===== src/rtl/sw_logic_led_unit.sv =====
// Switch-to-LED logic unit: debounced operands, button-stepped bitwise op, registered LEDs.
// Optional macro SW_LOGIC_LED_MODEFLASH_EN: led briefly shows the new mode code after each change.
module sw_logic_led_unit #(
  parameter int W            = 4,
  parameter int DEB_CYCLES   = 1000000,
  parameter int FLASH_CYCLES = 50000000
) (
  input  logic           clk,
  input  logic           rst_n,
  input  logic [2*W-1:0] sw,
  input  logic           btn_mode,
  output logic [W-1:0]   led,
  output logic [2:0]     mode_led,
  output logic           mode_chg
);

  localparam int N  = 2 * W + 1;
  localparam int CW = $clog2(DEB_CYCLES + 1);

  typedef enum logic [2:0] {
    MODE_PASS = 3'd0,
    MODE_NOT  = 3'd1,
    MODE_OR   = 3'd2,
    MODE_AND  = 3'd3,
    MODE_XOR  = 3'd4,
    MODE_NAND = 3'd5
  } mode_t;

  logic [N-1:0]  raw;
  logic [N-1:0]  sync1;
  logic [N-1:0]  sync2;
  logic [N-1:0]  db;
  logic [CW-1:0] cnt [N];

  logic [W-1:0]  a_db;
  logic [W-1:0]  b_db;
  logic          btn_db;
  logic          btn_q;
  logic          btn_rise;

  mode_t         mode_q;
  mode_t         mode_d;
  logic [W-1:0]  result;
  logic [W-1:0]  led_d;

  assign raw = {btn_mode, sw};

  // NOTE: the per-bit counters are plain flops, so they sit in the async reset
  // like any other state; a pending debounce must not survive reset.
  always_ff @(posedge clk or negedge rst_n) begin
    if (!rst_n) begin
      sync1 <= '0;
      sync2 <= '0;
      db    <= '0;
      for (int i = 0; i < N; i++) cnt[i] <= '0;
    end else begin
      // NOTE: non-blocking assignments make the two sync stages shift as real flops.
      sync1 <= raw;
      sync2 <= sync1;
      for (int i = 0; i < N; i++) begin
        if (sync2[i] == db[i]) begin
          cnt[i] <= '0;
        end else if (cnt[i] == CW'(DEB_CYCLES - 1)) begin
          db[i]  <= ~db[i];
          cnt[i] <= '0;
        end else begin
          cnt[i] <= cnt[i] + CW'(1);
        end
      end
    end
  end

  assign a_db     = db[W-1:0];
  assign b_db     = db[2*W-1:W];
  assign btn_db   = db[2*W];
  assign btn_rise = btn_db & ~btn_q;

  always_ff @(posedge clk or negedge rst_n) begin
    if (!rst_n) begin
      btn_q    <= 1'b0;
      mode_q   <= MODE_PASS;
      mode_chg <= 1'b0;
    end else begin
      btn_q    <= btn_db;
      mode_q   <= mode_d;
      mode_chg <= btn_rise;
    end
  end

  // NOTE: mode_d gets its default before the case, so no path leaves it unassigned (no latch).
  always_comb begin
    mode_d = mode_q;
    if (btn_rise) begin
      case (mode_q)
        MODE_PASS: mode_d = MODE_NOT;
        MODE_NOT:  mode_d = MODE_OR;
        MODE_OR:   mode_d = MODE_AND;
        MODE_AND:  mode_d = MODE_XOR;
        MODE_XOR:  mode_d = MODE_NAND;
        default:   mode_d = MODE_PASS;  // NAND wraps; stray codes 6/7 recover to PASS
      endcase
    end
  end

  always_comb begin
    result = a_db;
    case (mode_q)
      MODE_NOT:  result = ~a_db;
      MODE_OR:   result = a_db | b_db;
      MODE_AND:  result = a_db & b_db;
      MODE_XOR:  result = a_db ^ b_db;
      MODE_NAND: result = ~(a_db & b_db);
      default:   result = a_db;
    endcase
  end

`ifdef SW_LOGIC_LED_MODEFLASH_EN
  localparam int FW = $clog2(FLASH_CYCLES + 1);
  logic [FW-1:0] flash_cnt;

  // Loaded on the same edge the mode register updates, so the code shows for FLASH_CYCLES led updates.
  always_ff @(posedge clk or negedge rst_n) begin
    if (!rst_n) begin
      flash_cnt <= '0;
    end else if (btn_rise) begin
      flash_cnt <= FW'(FLASH_CYCLES);
    end else if (flash_cnt != '0) begin
      flash_cnt <= flash_cnt - FW'(1);
    end
  end

  assign led_d = (flash_cnt != '0) ? W'(mode_q) : result;
`else
  logic unused_flash;
  assign unused_flash = (FLASH_CYCLES != 0);
  assign led_d        = result;
`endif

  always_ff @(posedge clk or negedge rst_n) begin
    if (!rst_n) begin
      led <= '0;
    end else begin
      led <= led_d;
    end
  end

  assign mode_led = mode_q;

endmodule

===== config.mk =====
export PLATFORM = asap7
export DESIGN_NAME = sw_logic_led_unit
export DESIGN_NICKNAME = d
export VERILOG_FILES = /design/src/rtl/sw_logic_led_unit.sv
export SDC_FILE = /design/constraint.sdc
export NUM_CORES = 1
export LEC_CHECK = 0
export BUFFER_PORTS_ARGS = -buffer_cell BUFx2_ASAP7_75t_R
export CAP_MARGIN = 20
export CORE_MARGIN = 1.5
export CORE_UTILIZATION = 40
export CORNER = WC
export DETAILED_ROUTE_END_ITERATION = 10
export GPL_TIMING_DRIVEN = 0
export PLACE_DENSITY = 0.65
export SYNTH_ARGS = -nofsm -noshare
export SYNTH_HDL_FRONTEND = slang
export SYNTH_SLANG_ARGS = --single-unit

===== constraint.sdc =====
# times in ps, capacitances in fF
create_clock -name clk -period 1440 [get_ports clk]
set_clock_uncertainty 10 [all_clocks]
set_input_delay 72 -clock clk [delete_from_list [all_inputs] [get_ports clk]]
set_output_delay 72 -clock clk [all_outputs]
set_load 1 [all_outputs]

==> Word-level counts from Yosys, hierarchy flattened <==
Cells that the tools add are included.
{ "totals": {"word_cells": 111, "out_inout_bits": 8, "ff_bits": 216, "input_bits": 11} }
{ "op_classes": {"reduce_logical": 10, "add_sub_neg": 9, "n_bitwise": 25, "muxes": 20, "eq_ne": 23} }
{ "op_table": {"columns": ["operator", "count"], "rows": [
  ["2-to-1 mux 20 bit", 18],
  ["adder 20 x 1 -> 20 bit (second input constant)", 9],
  ["equality test 20 bit (second input constant)", 9],
  ["one-hot mux 4 bit (5 select lines)", 1],
  ["inverter 1 bit", 19],
  ["AND reduction 2 bit", 9],
  ["one-hot mux 3 bit (5 select lines)", 1],
  ["equality test 1 bit", 9],
  ["inverter 4 bit", 2],
  ["equality test 3 x 2 -> 1 bit (second input constant)", 2],
  ["equality test 3 bit (second input constant)", 2],
  ["bitwise AND 4 bit", 1],
  ["bitwise OR 4 bit", 1],
  ["bitwise XOR 4 bit", 1],
  ["equality test 3 x 1 -> 1 bit (second input constant)", 1],
  ["zero test 3 bit", 1],
  ["bitwise AND 1 bit", 1]
]} }

==> Depth between registers and ports, before layout <==
{ "depth": {"word_depth": 3, "mapped_depth": 8, "depth_no_buf": 5} }

==> Least setup slack after synthesis <==
No wires, ideal clock.
{ "synth_timing": {"kind": "reg2reg", "from": "register cnt[140] (netlist bit)", "to": "register cnt[155] (netlist bit)", "path_stages_with_launch": 8, "period_less_slack_ps": 522.7, "t_arrival_ps": 479.5, "slack_ps": 917.3, "n_path_buf": 2, "required_time_ps": 1396.7, "setup_time_ps": 33.3, "cell_sequence": "DFFASRHQNx1 -> OR5x1 -> OR5x1 -> BUFx3 -> OR4x1 -> OAI21x1 -> OA211x2 -> BUFx2"} }
{ "synth_via": {"elab_chain_len": 3, "word_cells_on_any_way": 4, "cone_classes": "add/sub (1); eq/ne (1); mux (2)"} }
{ "synth_rtl": {"columns": ["element", "line", "source"], "rows": [
  ["start, declared", "33", "logic [CW-1:0] cnt [N];"],
  ["start signal, assigned by index", "67", "cnt[i] <= cnt[i] + CW'(1);"],
  ["adder 20 x 1 -> 20 bit or equality test 20 bit (tied branches)", "67, 63", null],
  ["2-to-1 mux 20 bit *", "63", "end else if (cnt[i] == CW'(DEB_CYCLES - 1)) begin"],
  ["2-to-1 mux 20 bit *", "61", "if (sync2[i] == db[i]) begin"]
]} }
Every way passes the cells marked *; elsewhere a longest branch is shown, timed or not.
A chain may end at the register's enable or synchronous reset.

==> Final worst setup path <==
{ "layout_timing": {"from": "register cnt[40] (netlist bit)", "to": "register cnt[58] (netlist bit)"} }
Same word-level chain as after synthesis.

==> impl_metrics.py <==
metrics = {
    "routing": {
        "wl_mm": 2.36,
        "ant_nets": 0,
        "drcViolationCount": 0,
        "dr.pass1.iters": 4,
        "viasPerCell": 6.70,
        "vias": 9423,
        "wire_per_inst_microns": 1.68,
        "drtIter0Drc": 255,
    },
    "timing": {
        "finalHoldViolations": 0,
        "slew_headroom_pct": 50.8,
        "timing.final.max_slew_violations": 0,
        "period_needed_ps": 549,
        "setup_violations": 0,
        "tightest_slew_ps": 157,
        "grt_setup_unrepaired": "no",
        "post-route-period-util_pct": 38.1,
        "fin_tns_setup_ps": 0,
        "fmax_mhz": 1820,
    },
    "min_path": {
        "worstHoldStart": "sw[3]",
        "hold_class": "input port to register",
        "hold_end": "sync1[3]$_DFF_PN0_",
        "whs_path_depth": 5,
    },
    "logic_synthesis": {
        "synthAdderAreaFrac_pct": 0,
        "synth_comb_area_leader": "simple AND/OR/NAND/NOR gates",
        "synth-seq-cells": 216,
        "synth_ff_type": "DFFASRHQNx1",
        "synth-compound-area-share_pct": 5.88,
        "syn-instance-count": 939,
        "synth.yosys.seq_area_share_pct": 54.8,
        "synth-simple-area-share_pct": 31.0,
        "yosysWarnings": 1,
        "syn_area_per_cell_sq_um": 0.159,
        "syn-cell-area_sq_um": 150,
        "ys_types": 33,
        "ys_async_sr_fraction_pct": 100,
        "synth_xor_area_share_pct": 4.93,
    },
    "layout": {
        "drive_gt1_share_pct": 23.8,
        "nNetsFinal": 1256,
        "multi_input_area_sq_um": 62.5,
        "ff_latch_area_sq_um": 81.9,
        "fill_cells": 1873,
        "final_cell_mix": "216 x DFFASRHQNx1, 216 x TIEHIx1, 121 x AND3x1",
        "areaGrowthSynthToFinish_pct": 18.3,
        "num_antenna_cells": 0,
        "post-route-cell-area_sq_um": 177,
    },
    "power": {
        "p_switching_uw": 61.4,
        "sw_frac_of_total_pct": 26.1,
        "internal_power_uw": 172,
        "combPwrFrac_pct": 6.9,
        "leakage_uw": 1.74,
        "powerDensity_nw_per_um2": 1330,
        "seqPwrFrac_pct": 36.2,
        "worst_ir_drop_vdd_v": 0.000577,
        "p_clk_share_pct": 56.9,
    },
    "cts": {
        "numCtsBuffers": 28,
        "cts_buffer_depth": 3,
        "cts-root-buf": "BUFx4",
        "cts_setup_buffers": 0,
        "ctsResizeCount": 0,
        "insertion_delay_ps": 151,
        "h-tree-depth": 1,
        "cts_tree": "built",
        "clk_pin_slew_ps": 24,
        "cts_num_sinks": 216,
    },
    "worst_setup_path": {
        "critPathRequiredTime_ps": 1571,
        "arrival_ps": 680,
        "reg2regPathDepth": 6,
        "regToRegSetupSlack_ps": 891,
        "end_kind": "register",
        "crit_type": "register to register",
        "cp_max_fo": 7,
        "r2r-start": "cnt[40]$_DFF_PN0_",
        "startpoint_type": "register",
        "reg2reg_to": "cnt[58]$_DFF_PN0_",
    },
    "place": {
        "place_congestion": 0.522,
        "place_hpwl_mm": 1.57,
        "place_area_sq_um": 166,
        "io_buffer_count": 18,
    },
    "die": {
        "die_area_sq_um": 499,
        "dieHeight_microns": 22.3,
        "core_sq_um": 370,
        "boundaryPins": 19,
        "die_x_microns": 22.3,
        "start_util_pct": 40.5,
        "rows": 71,
    },
    "grt": {
        "grt_pass1_vias": 8636,
        "grt_max_degree": 74,
        "overflow": 0,
        "gr-usage-all-layers_pct": 5.69,
        "grt_pass1_wl_mm": 3.99,
    },
    "run": {
        "cap_violations": 0,
    },
    "status": {
        "outcome": "complete, no violations",
    },
}
==> flip-flops by register name, summed over array words and instances (netlist names) <==
name	cells
btn_q	1
cnt	180
db	9
led	4
mode_chg	1
mode_led	3
sync1	9
sync2	9
==> cells by family (layout without fill, tap and decap cells) <==
logic type | Yosys count | in the layout
AO/OA/AOI/OAI | 77 | 77
XOR/XNOR | 46 | 46
buffers and inverters | 96 | 206
flip-flops | 216 | 216
other | 1 | 216
AND/OR/NAND/NOR | 503 | 503
==> layer usage <==
metal  vias up  track usage, %  routed length, microns
M7           -               0                       0
M6           0               0                       0
M5           0            1.04                      52
M4          55            1.46                     154
M3         333            11.4                    1160
M2        5401            13.9                     991
M1        3634               -                       -
==> worst max-delay path: stages, from the launching register on <==
cell and delay [ps]:
DFFASRHQNx1 121, OR5x2 110, OR5x1 73, OR5x1 87, AND2x4 46, OA211x2 61, BUFx6f 27
==> layout make-up <==
cell class,instances,share of cell area [%]
inverter,71,1.76
tie,216,5.34
buffer,25,1.12
multi-input combinational,626,35.3
tap,142,2.34
clock inverter,3,0.124
clock buffer,46,4.49
timing repair buffer,61,3.19
sequential,216,46.3
==> power by group through the flow <==
| stage | Sequential, uW | Combinational (uW) | Clock (uW) |
|---|---|---|---|
| after floorplan | 86.9 | 9.98 | 0 |
| after global placement | 87.4 | 13.7 | 0 |
| after detailed placement | 87.3 | 14.8 | 0 |
| after CTS | 85.4 | 16.2 | 136 |
| after global routing | 85.5 | 17.4 | 141 |
| final | 85.4 | 16.2 | 134 |
==> timing repair <==
action / 4_1_cts / 5_1_grt
setup endpoints to repair: 0 / 0
endpoints found under the hold margin: 162 / 0
hold buffers: 40 / 0
==> cell usage after synthesis, types with 11 or more instances <==
cell type / n / area share, %
AND2x2: 47 / 2.8
AND3x1: 121 / 7.1
AND3x2: 12 / 0.82
AND4x1: 15 / 1.0
BUFx2: 22 / 1.1
DFFASRHQNx1: 216 / 55
INVx1: 71 / 2.1
NAND2x1: 112 / 6.6
NOR2x1: 14 / 0.82
OA21x2: 11 / 0.75
OAI21x1: 39 / 3.0
OR2x2: 33 / 1.9
OR3x1: 67 / 3.9
OR4x1: 46 / 3.1
OR5x1: 20 / 1.6
XOR2x2: 38 / 4.1
==> stage by stage <==
| step | util (%) | hold WS (ps) | total power [uW] | setup slack [ps] | cells |
|---|---|---|---|---|---|
| after floorplan | - | 33.8 | 96.9 | 917 | 1154 |
| after CTS | 47.9 | 7.31 | 238 | 893 | 1406 |
| after detailed placement | 44.9 | 58.5 | 102 | 898 | 1317 |
| after global placement | 44.5 | 58.1 | 101 | 655 | 1314 |
| final | 47.9 | 16.2 | 236 | 891 | 1406 |
| after global routing | 47.9 | 1.16 | 244 | 881 | 1406 |
==> worst max-delay path by stage <==
stage | from | endpoint | slack [ps] | cells past startpoint
after global placement | rst_n | cnt[175]$_DFF_PN0_ | 655 | 1
after global routing | cnt[141]$_DFF_PN0_ | cnt[155]$_DFF_PN0_ | 881 | 7
after CTS | cnt[40]$_DFF_PN0_ | cnt[58]$_DFF_PN0_ | 893 | 6
after floorplan | cnt[140]$_DFF_PN0_ | cnt[155]$_DFF_PN0_ | 917 | 7
final | cnt[40]$_DFF_PN0_ | cnt[58]$_DFF_PN0_ | 891 | 6
after detailed placement | cnt[140]$_DFF_PN0_ | cnt[155]$_DFF_PN0_ | 898 | 7
Note: power is estimated with default switching activity, not from simulation.
